`src/rtl/sdpram_fifo_ctrl.sv`:
```
// sdpram_fifo_ctrl
//   FIFO controller wrapped around an external simple dual-port RAM whose
//   read data comes back a fixed number of cycles after the request, tagged
//   by ram_dvalb. The controller owns the RAM pointers and occupancy. It
//   limits outstanding reads with a credit count so that every returning
//   word has a slot in a small output buffer. That buffer hides the RAM
//   read latency from the consumer.
//
// Ports
//   clk, rst         clock (posedge) and asynchronous active-high reset
//   flush            pulse: discard everything held (honoured in RUN only)
//   s_valid/s_ready  write stream handshake, s_data is the write word
//   m_valid/m_ready  read stream handshake, m_data is the output buffer head
//   count            words held in RAM + reads in flight + output buffer
//   full / empty     RAM has no free entry / count is zero
//   ram_wena/addra/dina        RAM write port (straight from the write side)
//   ram_renb/addrb             RAM read request
//   ram_doutb/dvalb            RAM read return
module sdpram_fifo_ctrl #(
  parameter int DATA_WIDTH = 8,
  parameter int MEM_DEPTH  = 16,
  parameter int ADDR_WIDTH = $clog2(MEM_DEPTH),
  parameter int RD_LATENCY = 3,
  parameter int OBUF_DEPTH = 4
) (
  input  logic                                         clk,
  input  logic                                         rst,
  input  logic                                         flush,
  input  logic                                         s_valid,
  output logic                                         s_ready,
  input  logic [DATA_WIDTH-1:0]                        s_data,
  output logic                                         m_valid,
  input  logic                                         m_ready,
  output logic [DATA_WIDTH-1:0]                        m_data,
  output logic [$clog2(MEM_DEPTH+OBUF_DEPTH+1)-1:0]    count,
  output logic                                         full,
  output logic                                         empty,
  output logic                                         ram_wena,
  output logic [ADDR_WIDTH-1:0]                        ram_addra,
  output logic [DATA_WIDTH-1:0]                        ram_dina,
  output logic                                         ram_renb,
  output logic [ADDR_WIDTH-1:0]                        ram_addrb,
  input  logic [DATA_WIDTH-1:0]                        ram_doutb,
  input  logic                                         ram_dvalb
);

  localparam int MC_W  = $clog2(MEM_DEPTH + 1);
  // Generous bound: in-flight reads can never exceed the buffer credits,
  // but sizing against the RAM latency as well keeps it safe if either
  // parameter is changed on its own.
  localparam int INF_W = $clog2(RD_LATENCY + OBUF_DEPTH + 1);
  localparam int OC_W  = $clog2(OBUF_DEPTH + 1);
  localparam int OA_W  = (OBUF_DEPTH > 1) ? $clog2(OBUF_DEPTH) : 1;
  localparam int CNT_W = $clog2(MEM_DEPTH + OBUF_DEPTH + 1);

  localparam logic [MC_W-1:0]  MEM_FULL = MC_W'(MEM_DEPTH);
  localparam logic [INF_W:0]   OB_LIM   = (INF_W+1)'(OBUF_DEPTH);
  localparam logic [OA_W-1:0]  OB_LAST  = OA_W'(OBUF_DEPTH - 1);

  typedef enum logic {ST_RUN = 1'b0, ST_FLUSH = 1'b1} state_t;

  state_t                 state_q, state_d;
  logic [ADDR_WIDTH-1:0]  wr_ptr_q, wr_ptr_d;
  logic [ADDR_WIDTH-1:0]  rd_ptr_q, rd_ptr_d;
  logic [MC_W-1:0]        mem_cnt_q, mem_cnt_d;
  logic [INF_W-1:0]       inflight_q, inflight_d;
  logic [OC_W-1:0]        obuf_cnt_q, obuf_cnt_d;
  logic [OA_W-1:0]        obuf_wr_q, obuf_wr_d;
  logic [OA_W-1:0]        obuf_rd_q, obuf_rd_d;
  logic [CNT_W-1:0]       count_q, count_d;
  logic [DATA_WIDTH-1:0]  obuf_q [OBUF_DEPTH];

  logic                   run;
  logic [INF_W:0]         credit_used;
  logic                   accept, issue, ret, push, pop, enter_flush;

  // Every outstanding read plus every buffered word holds one credit.
  assign credit_used = {1'b0, inflight_q} + (INF_W+1)'(obuf_cnt_q);

  // FSM: state register
  always_ff @(posedge clk or posedge rst) begin
    if (rst) state_q <= ST_RUN;
    else     state_q <= state_d;
  end

  // FSM: next state
  always_comb begin
    state_d = state_q;
    case (state_q)
      ST_RUN:   if (flush) state_d = ST_FLUSH;
      // Stay here until every read already sent to the RAM has come back,
      // so stale returns never land in the output buffer.
      ST_FLUSH: if (inflight_q == '0) state_d = ST_RUN;
      default:  state_d = ST_RUN;
    endcase
  end

  // FSM: outputs. rst gates the handshakes directly so nothing is offered
  // while reset is held, and s_ready rises as soon as it is released.
  always_comb begin
    run      = (state_q == ST_RUN) && !rst;
    s_ready  = run && (mem_cnt_q != MEM_FULL);
    ram_wena = s_valid && s_ready;
    ram_renb = run && (mem_cnt_q != '0) && (credit_used < OB_LIM);
    m_valid  = run && (obuf_cnt_q != '0);
  end

  assign ram_addra = wr_ptr_q;
  assign ram_dina  = s_data;
  assign ram_addrb = rd_ptr_q;
  assign m_data    = obuf_q[obuf_rd_q];
  assign count     = count_q;
  assign full      = (mem_cnt_q == MEM_FULL);
  assign empty     = (count_q == '0);

  always_comb begin
    accept      = ram_wena;
    issue       = ram_renb;
    // The RAM read pipeline is not reset, so a return with nothing
    // outstanding is leftover from before a reset and is dropped.
    ret         = ram_dvalb && (inflight_q != '0);
    push        = ret && (state_q == ST_RUN);
    pop         = m_valid && m_ready;
    enter_flush = (state_q == ST_RUN) && flush;

    wr_ptr_d   = accept ? wr_ptr_q + ADDR_WIDTH'(1) : wr_ptr_q;
    rd_ptr_d   = issue  ? rd_ptr_q + ADDR_WIDTH'(1) : rd_ptr_q;
    mem_cnt_d  = mem_cnt_q + MC_W'(accept) - MC_W'(issue);
    inflight_d = inflight_q + INF_W'(issue) - INF_W'(ret);
    obuf_cnt_d = obuf_cnt_q + OC_W'(push) - OC_W'(pop);

    obuf_wr_d = obuf_wr_q;
    if (push) obuf_wr_d = (obuf_wr_q == OB_LAST) ? '0 : obuf_wr_q + OA_W'(1);
    obuf_rd_d = obuf_rd_q;
    if (pop)  obuf_rd_d = (obuf_rd_q == OB_LAST) ? '0 : obuf_rd_q + OA_W'(1);

    // Flush drops everything held locally, including a write or a push
    // taken on the flush edge itself. Reads already issued stay counted
    // in inflight so they can be drained.
    if (enter_flush) begin
      wr_ptr_d   = '0;
      rd_ptr_d   = '0;
      mem_cnt_d  = '0;
      obuf_cnt_d = '0;
      obuf_wr_d  = '0;
      obuf_rd_d  = '0;
    end

    count_d = CNT_W'(mem_cnt_d) + CNT_W'(inflight_d) + CNT_W'(obuf_cnt_d);
  end

  always_ff @(posedge clk or posedge rst) begin
    if (rst) begin
      wr_ptr_q   <= '0;
      rd_ptr_q   <= '0;
      mem_cnt_q  <= '0;
      inflight_q <= '0;
      obuf_cnt_q <= '0;
      obuf_wr_q  <= '0;
      obuf_rd_q  <= '0;
      count_q    <= '0;
    end else begin
      wr_ptr_q   <= wr_ptr_d;
      rd_ptr_q   <= rd_ptr_d;
      mem_cnt_q  <= mem_cnt_d;
      inflight_q <= inflight_d;
      obuf_cnt_q <= obuf_cnt_d;
      obuf_wr_q  <= obuf_wr_d;
      obuf_rd_q  <= obuf_rd_d;
      count_q    <= count_d;
    end
  end

  // Output buffer storage: data only, validity lives in obuf_cnt_q.
  always_ff @(posedge clk) begin
    if (push) obuf_q[obuf_wr_q] <= ram_doutb;
  end

endmodule

```
`config.mk`:
```
export PLATFORM = ihp-sg13g2
export DESIGN_NAME = sdpram_fifo_ctrl
export DESIGN_NICKNAME = d
export VERILOG_FILES = /design/src/rtl/sdpram_fifo_ctrl.sv
export SDC_FILE = /design/constraint.sdc
export NUM_CORES = 1
export LEC_CHECK = 0
export BUFFER_PORTS_ARGS = -buffer_cell sg13g2_buf_2
export CAP_MARGIN = 0
export CORE_MARGIN = 20
export CORE_UTILIZATION = 45
export CTS_CLUSTER_DIAMETER = 40
export DETAILED_ROUTE_END_ITERATION = 6
export PLACE_DENSITY = 0.69
export SLEW_MARGIN = 10
export SYNTH_ARGS = -nofsm -noshare
export SYNTH_HDL_FRONTEND = slang
export SYNTH_SLANG_ARGS = --single-unit
```
`constraint.sdc`:
```
create_clock -name clk -period 2 [get_ports clk]
set_input_delay 0.1 -clock clk [delete_from_list [all_inputs] [get_ports clk]]
set_output_delay 0.1 -clock clk [all_outputs]
set_load 0.05 [all_outputs]
```
==> results.toml, run 1 <==
[sta]
hold_slack_ns = 0.0535
hold_viol = 0
setup_violations = 0
skew_ns = 0.00346
fmax_mhz = 527
period_minus_slack_ns = 1.90
fin_crit_sh_pct = 94.9
slew_viol_final = 0
drv_fanout = 1
tightest_slew_ns = 0.444
max_slew_margin_pct = 82.3

[drt]
first_iter_violations = 143
num_vias = 2546
drt_pass1_iterations = 5
drc = 0
drt-total-wl_um = 10400
routedWlPerCell_um = 24.2
ant_nets = 0
routed_via_density = 5.95

[synthesis]
synth_ff_type = "dfrbpq_1"
synth.avg_cell_area_um2 = 19.1
netlist_top_cells_area = "dfrbpq_1, mux2_1, mux4_1, xnor2_1, nor2_1"
synth_top_area_share_pct = 50.2
synth_comb_area_leader = "simple AND/OR/NAND/NOR gates"
synth_common_cells = "dfrbpq_1, mux2_1, nor2_1"
yosys_warnings = 1
ys_seq_area_share_pct = 50.2
syn-instance-count = 312
ys_ff_latch = 61
synth_cell_types = 38
syn_area_um2 = 5960
synthMuxAreaShare_pct = 15.5
synthXorXnorAreaFrac_pct = 5.85
synth_compound_area_share_pct = 5.85
yosys.area_share.simple_pct = 18.3
synth_most_common_cell = "dfrbpq_1"
synth_top_area_cell = "dfrbpq_1"

[clocking]
clockRootBuffer = "buf_4"
cts_buffers = 17
clockBufferDepth = 2
cts_tree = "done"
clock_sinks = 61
clk_pin_slew_worst_paths_ns = 0.03
htreeDepth = 4
clkLatencyLatePin_ns = 0.33

[critical_path]
required_ns = 2.21
cp.arrival_ns = 2.11
critPathLaunch = "state_q$_DFF_PP0_"
cp-end-kind = "flop"
critPathKind = "reg -> reg"
crit-reg2reg-launch = "state_q$_DFF_PP0_"
cp-start-kind = "flop"
cp_max_fo = 5

[run_status]
violations = "max-fanout violations"
status = "complete, but fails checks"

[floorplan]
die-area_um2 = 24000
fp.coreArea_um2 = 12600
taps = 0
fp.dieW_um = 155
io-pin-count = 57
core.rowCount = 29
start_util_pct = 47.4
die_h_um = 155

[global_routing]
grt_max_degree = 17
grt_pass1_vias = 2690
grt_pass1_wl_um = 16100
grt-ovfl-total = 0
grt_usage_pct = 6.01
antenna_found_initial = 0

[pwr]
ir_drop_mv = 14.7
switching_share_pct = 29.9
pwr-share-clk_pct = 17.2
p_sw_mw = 1.64
pwr-share-seq_pct = 46.4
combPwrFrac_pct = 36.4
pwr_density_cell_nw_per_um2 = 756
internal_power_mw = 3.84
leakagePower_nw = 376

[placed_design]
place.gp.congestion = 0.480
dpl_cell_area_um2 = 6600
port_buffers = 40
dp_hpwl_um = 7780

[final_layout]
final_area_um2 = 7240
drive_above_1_share_pct = 21.0
area_growth_pct = 21.5
nets = 449
antenna_cells = 0

[worst_hold_path]
hold_class = "in -> reg"
hold_start = "flush"

[flow_run]
maxCapViolations = 0
==> final timing paths <==
path                       cells past startpoint  slack, ns                       end
max                                           13       0.10        count[3]$_DFF_PP0_
min in group asynchronous                      2       0.15  obuf_wr_q[0]$_DFFE_PP0P_
max reg2reg                                   13       0.10        count[3]$_DFF_PP0_
min reg2reg                                    1       0.32    obuf_q[3][2]$_DFFE_PP_
min                                            3       0.05         state_q$_DFF_PP0_
max in group asynchronous                      4       1.30  ram_addrb[1]$_DFFE_PP0P_
==> sequential cells by signal, indices dropped and copies added, names as in the netlist <==
register / flops
obuf_q: 32
count: 5
state_q: 1
ram_addrb: 4
ram_addra: 4
obuf_rd_q: 2
obuf_wr_q: 2
obuf_cnt_q: 3
mem_cnt_q: 5
inflight_q: 3
==> metal layers <==
layer	global-route usage, %	wire length (um)	vias up
Metal2	14.6	5550	1142
Metal3	9.90	4550	54
Metal1	-	-	1348
Metal5	0	12	-
Metal4	0.0963	241	2
==> cells in the final DEF (no fill, tap or decap), types with 13 or more instances in the layout <==
cell type and n:
xnor2_1 17, tiehi 32, buf_8 16, buf_1 26, nor2_1 24, o21ai_1 13, inv_1 16, dfrbpq_1 59
a21oi_1 15, mux2_1 34, nand2_1 14, buf_2 49
==> power groups by stage <==
stage	registers [mW]	clock network (mW)	logic, mW
CTS	2.54	0.964	1.95
floorplan	2.60	0	1.41
global route	2.58	1.02	2.14
finish	2.54	0.945	1.99
detailed placement	2.56	0	1.92
global placement	2.55	0	1.89
==> area by class of cell <==
cell class	count	area [um^2]
clock buffers	17	392
clock inverters	3	16.3
fillers	679	5330
inverters	15	92.5
multi-input cells	216	2740
flip-flops and latches	61	2990
tie cells	32	232
repair buffers	84	778
==> cells by family (layout without fill, tap and decap cells) <==
kind of cell | after synthesis | in the layout
other | 1 | 32
AND/OR/NAND/NOR | 115 | 115
XOR/XNOR | 24 | 24
flip-flops | 61 | 61
multiplexers | 42 | 42
AO/OA/AOI/OAI | 35 | 35
buffers and inverters | 34 | 119
==> metrics by stage <==
step | TNS, ns | cells | setup slack [ns] | util [%] | total power [mW]
after floorplan | 0 | 343 | 0.00200 | - | 4.01
after global placement | 0 | 393 | 0.0290 | 52.5 | 4.43
after detailed placement | -0.0517 | 393 | -0.0517 | 52.5 | 4.47
after CTS | 0 | 422 | 0.00156 | 56.9 | 5.45
after global routing | -0.0220 | 428 | -0.0220 | 57.6 | 5.74
final | 0 | 428 | 0.101 | 57.6 | 5.48
==> worst max-delay path, stage by stage (launching register included) <==
cell      delay [ns]
dfrbpq_2        0.20
or2_2           0.16
buf_4           0.09
a21oi_2         0.09
nand2_2         0.08
or3_1           0.17
a221oi_1        0.18
buf_2           0.14
or4_1           0.09
nand4_1         0.11
buf_2           0.13
mux2_1          0.14
nand3_1         0.08
xnor2_1         0.11
==> repair_timing <==
| action | CTS | global route |
|---|---|---|
| pin swaps | 1 | 7 |
| hold buffers | 8 | 0 |
| endpoints found under the hold margin | 32 | 0 |
| setup endpoints to repair | 1 | 2 |
| setup buffers | 1 | 6 |
| resized for setup | 1 | 11 |
Note: power is estimated with default switching activity, not from simulation.
==> inputs of run 2 (changes only) <==
CTS_BUF_LIST = sg13g2_buf_4 sg13g2_buf_8 sg13g2_buf_16   (was unset)
==> run 2 against run 1 <==
Against the previous run: clock power grew 76%; sequential share of layout area fell by 2.1 points; fmax rose by 0.14%; via count down 0.79%; non-clock buffer count up 3; global-route usage rose by 0.096 points; largest power group unchanged; worst setup slack improved by 0.0026 ns; clock skew increased by 0.0061 ns; cell count rose by 0.70%; flip-flop and latch count did not move; routed wire length grew 0.65%; cell area is 5.4% higher; the run still ends with max-fanout violations unresolved.
==> results.toml, run 2 (synthesized netlist as in run 1, its figures left out) <==
[run_status]
status = "complete, but fails checks"
violations = "max-fanout violations"

[sta]
slew_viol_final = 0
fin_crit_sh_pct = 94.8
tightest_slew_ns = 0.439
period_minus_slack_ns = 1.90
hold_slack_ns = 0.00911
hold_viol = 0
setup_violations = 0
setup_ws_ns = 0.104
drv_fanout = 1
max_slew_margin_pct = 82.5
skew_ns = 0.00953
fmax_mhz = 527
setup_tns_ns = 0

[pwr]
ir_drop_mv = 10.3
combPwrFrac_pct = 32.2
pwr-share-clk_pct = 26.8
leakagePower_nw = 365
pwr-share-seq_pct = 41.0
internal_power_mw = 4.46
pwr_density_cell_nw_per_um2 = 812
p_sw_mw = 1.73
switching_share_pct = 28.0

[critical_path]
max_stage_delay_ns = 0.21
path_common_cell = "buf_2"
cp_num_buf_inv = 3
cp_max_fo = 5
cp-end-kind = "flop"
critPathKind = "reg -> reg"
cp-start-kind = "flop"
cp.arrival_ns = 2.23
cp_top_family = "simple AND/OR/NAND/NOR gates"
required_ns = 2.33
crit_chain = "or2_2 -> buf_4 -> a21oi_2 -> nand2_2 -> or3_1 -> a221oi_1 -> buf_2 -> or4_1 -> nand4_1 -> buf_2 -> mux2_1 -> nand3_1 -> xnor2_1"
crit_slowest_cell = "dfrbpq_2"

[floorplan]
core.rowCount = 29
fp.coreArea_um2 = 12600
start_util_pct = 47.4
die_h_um = 155
io-pin-count = 57
die-area_um2 = 24000
taps = 0
fp.dieW_um = 155

[drt]
routedWlPerCell_um = 24.2
first_iter_violations = 123
drt_pass1_iterations = 4
drt-total-wl_um = 10400
ant_nets = 0
routed_via_density = 5.86
drc = 0
num_vias = 2526

[worst_hold_path]
hold_class = "in -> reg"

[placed_design]
pre_cts_slack_ns = -0.0517
dp_hpwl_um = 7780
place.gp.congestion = 0.480
port_buffers = 40

[final_layout]
antenna_cells = 0
drive_above_1_share_pct = 20.9
multi_input_area_um2 = 2740
utilization_pct = 60.7
nets = 452
largest_register = "obuf_q"
final_common_cell = "dfrbpq_1"
largest_reg_flops = 32
final_cell_mix = "dfrbpq_1, buf_2, mux2_1"
ff_latch_area_um2 = 2990
area_growth_pct = 28.0
fillerInstances = 637

[flow_run]
maxCapViolations = 0

[global_routing]
grt_pass1_wl_um = 16200
grt-ovfl-total = 0
antenna_found_initial = 0
grt_max_degree = 17
grt_usage_pct = 6.11
grt_pass1_vias = 2714

[clocking]
cts_tree = "done"
clock_sinks = 61
clk_pin_slew_worst_paths_ns = 0.03
cts_buffers = 17
clkLatencyLatePin_ns = 0.46
clockRootBuffer = "buf_4"
htreeDepth = 4
clockBufferDepth = 2
run 2: final timing paths:
check,cells after the start,slack [ns],to,from
setup / recovery,13,0.10,count[3]$_DFF_PP0_,state_q$_DFF_PP0_
hold / removal,4,0.009,mem_cnt_q[0]$_DFF_PP0_,s_valid
setup reg to reg,13,0.10,count[3]$_DFF_PP0_,state_q$_DFF_PP0_
hold reg to reg,1,0.32,obuf_q[2][5]$_DFFE_PP_,obuf_q[2][5]$_DFFE_PP_
max in group asynchronous,4,1.44,count[1]$_DFF_PP0_,rst
min in group asynchronous,2,0.02,obuf_wr_q[1]$_DFFE_PP0P_,rst
run 2: worst register-to-register path, stage delays in order, from the launching register on:
cell and delay, ns:
dfrbpq_2 0.21, or2_2 0.16, buf_4 0.09, a21oi_2 0.10, nand2_2 0.08, or3_1 0.17, a221oi_1 0.17, buf_2 0.14
or4_1 0.09, nand4_1 0.11, buf_2 0.12, mux2_1 0.14, nand3_1 0.08, xnor2_1 0.11
run 2: per-stage QoR:
step | cells | cell area [um^2] | power [mW]
6_report | 431 | 7630 | 6.20
5_1_grt | 431 | 7630 | 6.48
4_1_cts | 424 | 7530 | 6.18
3_5_place_dp | 393 | 6600 | 4.47
3_3_place_gp | 393 | 6600 | 4.43
2_1_floorplan | 343 | 6190 | 4.01
run 2: per-layer routing:
layer   GRT usage [%]  wire length, um  share of wire (%)
Metal5              0                0                  0
Metal4         0.0578              215                2.1
Metal3           9.82             4520                 43
Metal2           15.2             5680                 55
run 2: power groups by stage:
stage | sequential (mW) | combinational (mW) | clock [mW]
final | 2.54 | 2.00 | 1.66
after detailed placement | 2.56 | 1.92 | 0
after global placement | 2.55 | 1.89 | 0
after floorplan | 2.60 | 1.41 | 0
after global routing | 2.58 | 2.15 | 1.75
after CTS | 2.54 | 1.95 | 1.69
run 2: area by class of cell:
type,count,share of cell area [%]
Sequential cell,61,39.2
Multi-Input combinational cell,216,35.9
Timing Repair Buffer,87,10.7
Clock buffer,17,9.70
Tie cell,32,3.04
Inverter,15,1.21
Clock inverter,3,0.214
run 2: repair_timing:
item,CTS,global route
gates resized for setup,1,11
pin swaps,1,8
endpoints found under the hold margin,34,0
hold buffers,10,0
setup buffers,1,7
setup endpoints to repair,1,2
==> inputs of run 3 (changes only) <==
PLACE_DENSITY = 0.67   (was 0.69)
clock period = 1.8 ns   (was 2 ns; I/O delays follow)
==> run 3 against run 2 <==
Against the previous run: combinational power rose by 20%; the flow finishes with violations (max-fanout violations, negative setup slack); critical endpoint unchanged; flip-flop and latch count stayed put; hold slack better by 0.021 ns; cell area increased by 6.1%; clock power is 14% higher; clock skew rose by 0.00091 ns; cell count increased by 13%; first-iteration DRC count increased by 17%; routed wire length grew 11%; worst setup slack got worse by 0.17 ns; fmax grew 1.6%.
==> results.toml, run 3 (synthesized netlist as in run 1, its figures left out) <==
[critical_path]
rrSetupSlack_ns = -0.07
cp.arrival_ns = 2.20
crit_chain = "or2_1 -> buf_2 -> o21ai_1 -> a21oi_2 -> or2_2 -> a221oi_1 -> buf_2 -> or4_1 -> nand4_1 -> buf_1 -> mux2_1 -> nand3_1 -> xnor2_1"
cp_max_fo = 5
cp_top_family = "simple AND/OR/NAND/NOR gates"
cp-end-kind = "flop"
cp_num_buf_inv = 3
required_ns = 2.14
critPathKind = "reg -> reg"
cp-start-kind = "flop"
path_common_cell = "buf_2"
max_stage_delay_ns = 0.19
crit_slowest_cell = "dfrbpq_2"

[global_routing]
metal3_usage_pct = 9.88
grt_pass1_wl_um = 17800
grt_usage_pct = 6.70
use_metal4_pct = 0
grt_pass1_vias = 2830
grtUsagemetal2_pct = 17.9
grt_busiest_layer = "Metal2"
grt_max_degree = 17
grt-ovfl-total = 0
antenna_found_initial = 0

[drt]
routedWlPerCell_um = 23.9
drc = 0
num_vias = 2688
routed_via_density = 5.54
ant_nets = 0
drt-total-wl_um = 11600
first_iter_violations = 144
drt_pass1_iterations = 4

[final_layout]
final_common_cell = "buf_1"
largest_reg_flops = 32
instances_no_fill = 485
multi_input_area_um2 = 2790
drive_above_1_share_pct = 21.0
final_cell_mix = "buf_1, dfrbpq_1, buf_2"
largest_register = "obuf_q"
utilization_pct = 64.3
ff_latch_area_um2 = 3000
antenna_cells = 0
nets = 494
fillerInstances = 612
area_growth_pct = 35.8
final_area_um2 = 8090

[placed_design]
port_buffers = 40
place.gp.congestion = 0.479
numPlacedInstances = 426
dpl_cell_area_um2 = 6850
dp_hpwl_um = 8510

[floorplan]
die_h_um = 155
fp.coreArea_um2 = 12600
io-pin-count = 57
core.rowCount = 29
taps = 0
fp.dieW_um = 155
die-area_um2 = 24000
start_util_pct = 47.4

[sta]
hold_viol = 0
setup_tns_ns = -0.131
setup_ws_ns = -0.0668
skew_ns = 0.0104
fin_crit_sh_pct = 104
period_minus_slack_ns = 1.87
fmax_mhz = 536
setup_violations = 3
max_slew_margin_pct = 77.3
tightest_slew_ns = 0.569
drv_fanout = 1
rsz0062_at_grt = "true"
slew_viol_final = 0

[clocking]
clk_pin_slew_worst_paths_ns = 0.03
cts_tree = "done"
clockBufferDepth = 2
clockRootBuffer = "buf_4"
clock_sinks = 61
cts_buffers = 17
htreeDepth = 4
clkLatencyLatePin_ns = 0.46

[pwr]
pwr_density_cell_nw_per_um2 = 880
power.total_mw = 7.12
leakagePower_nw = 342
ir_drop_mv = 10.9

[run_status]
status = "complete, but fails checks"
violations = "max-fanout violations, negative setup slack"

[worst_hold_path]
hold_class = "in -> reg"

[flow_run]
maxCapViolations = 0
-- run 3: worst paths after layout --
check	from	cells after the start	end
setup / recovery	state_q$_DFF_PP0_	13	count[3]$_DFF_PP0_
hold / removal	s_valid	5	ram_addra[0]$_DFFE_PP0P_
setup reg to reg	state_q$_DFF_PP0_	13	count[3]$_DFF_PP0_
hold reg to reg	obuf_q[2][5]$_DFFE_PP_	1	obuf_q[2][5]$_DFFE_PP_
max in group asynchronous	rst	5	count[0]$_DFF_PP0_
min in group asynchronous	rst	3	obuf_cnt_q[1]$_DFF_PP0_
-- run 3: power breakdown --
| group | internal (mW) | switching [mW] |
|---|---|---|
| logic | 1.11 | 1.28 |
| registers | 2.59 | 0.237 |
| clock network | 1.38 | 0.516 |
-- run 3: layout make-up --
type / count / area share, %
Clock inverter: 15 / 1.01
Sequential cell: 61 / 37.0
Inverter: 15 / 1.12
Multi-Input combinational cell: 216 / 34.5
Clock buffer: 17 / 9.15
Tie cell: 32 / 2.87
Timing Repair Buffer: 129 / 14.3
-- run 3: timing repair --
item | 4_1_cts | 5_1_grt
resized for setup | 5 | 20
pin swaps | 4 | 19
hold buffers | 11 | 0
setup endpoints to repair | 2 | 3
hold endpoints to repair | 38 | 0
setup buffers | 5 | 11
-- run 3: routing by layer --
layer   vias to the layer above  wire length [um]  share of wire (%)
Metal1                     1454                 -                  -
Metal2                     1192              6680                 58
Metal3                       42              4640                 40
Metal4                        0               253                2.2
Metal5                        -                 0                  0
-- run 3: per-stage QoR --
step                      setup slack, ns  hold WS [ns]
after detailed placement          -0.0406         0.180
after global placement            -0.0347         0.180
after CTS                         -0.0175      0.000838
after floorplan                    -0.147         0.219
final                             -0.0668        0.0302
after global routing               -0.194        0.0483
-- run 3: worst register-to-register path: stages (launching register included) --
cell and delay (ns):
dfrbpq_2 0.19, or2_1 0.13, buf_2 0.10, o21ai_1 0.17, a21oi_2 0.10, or2_2 0.15
a221oi_1 0.14, buf_2 0.13, or4_1 0.08, nand4_1 0.13, buf_1 0.10, mux2_1 0.14
nand3_1 0.08, xnor2_1 0.11
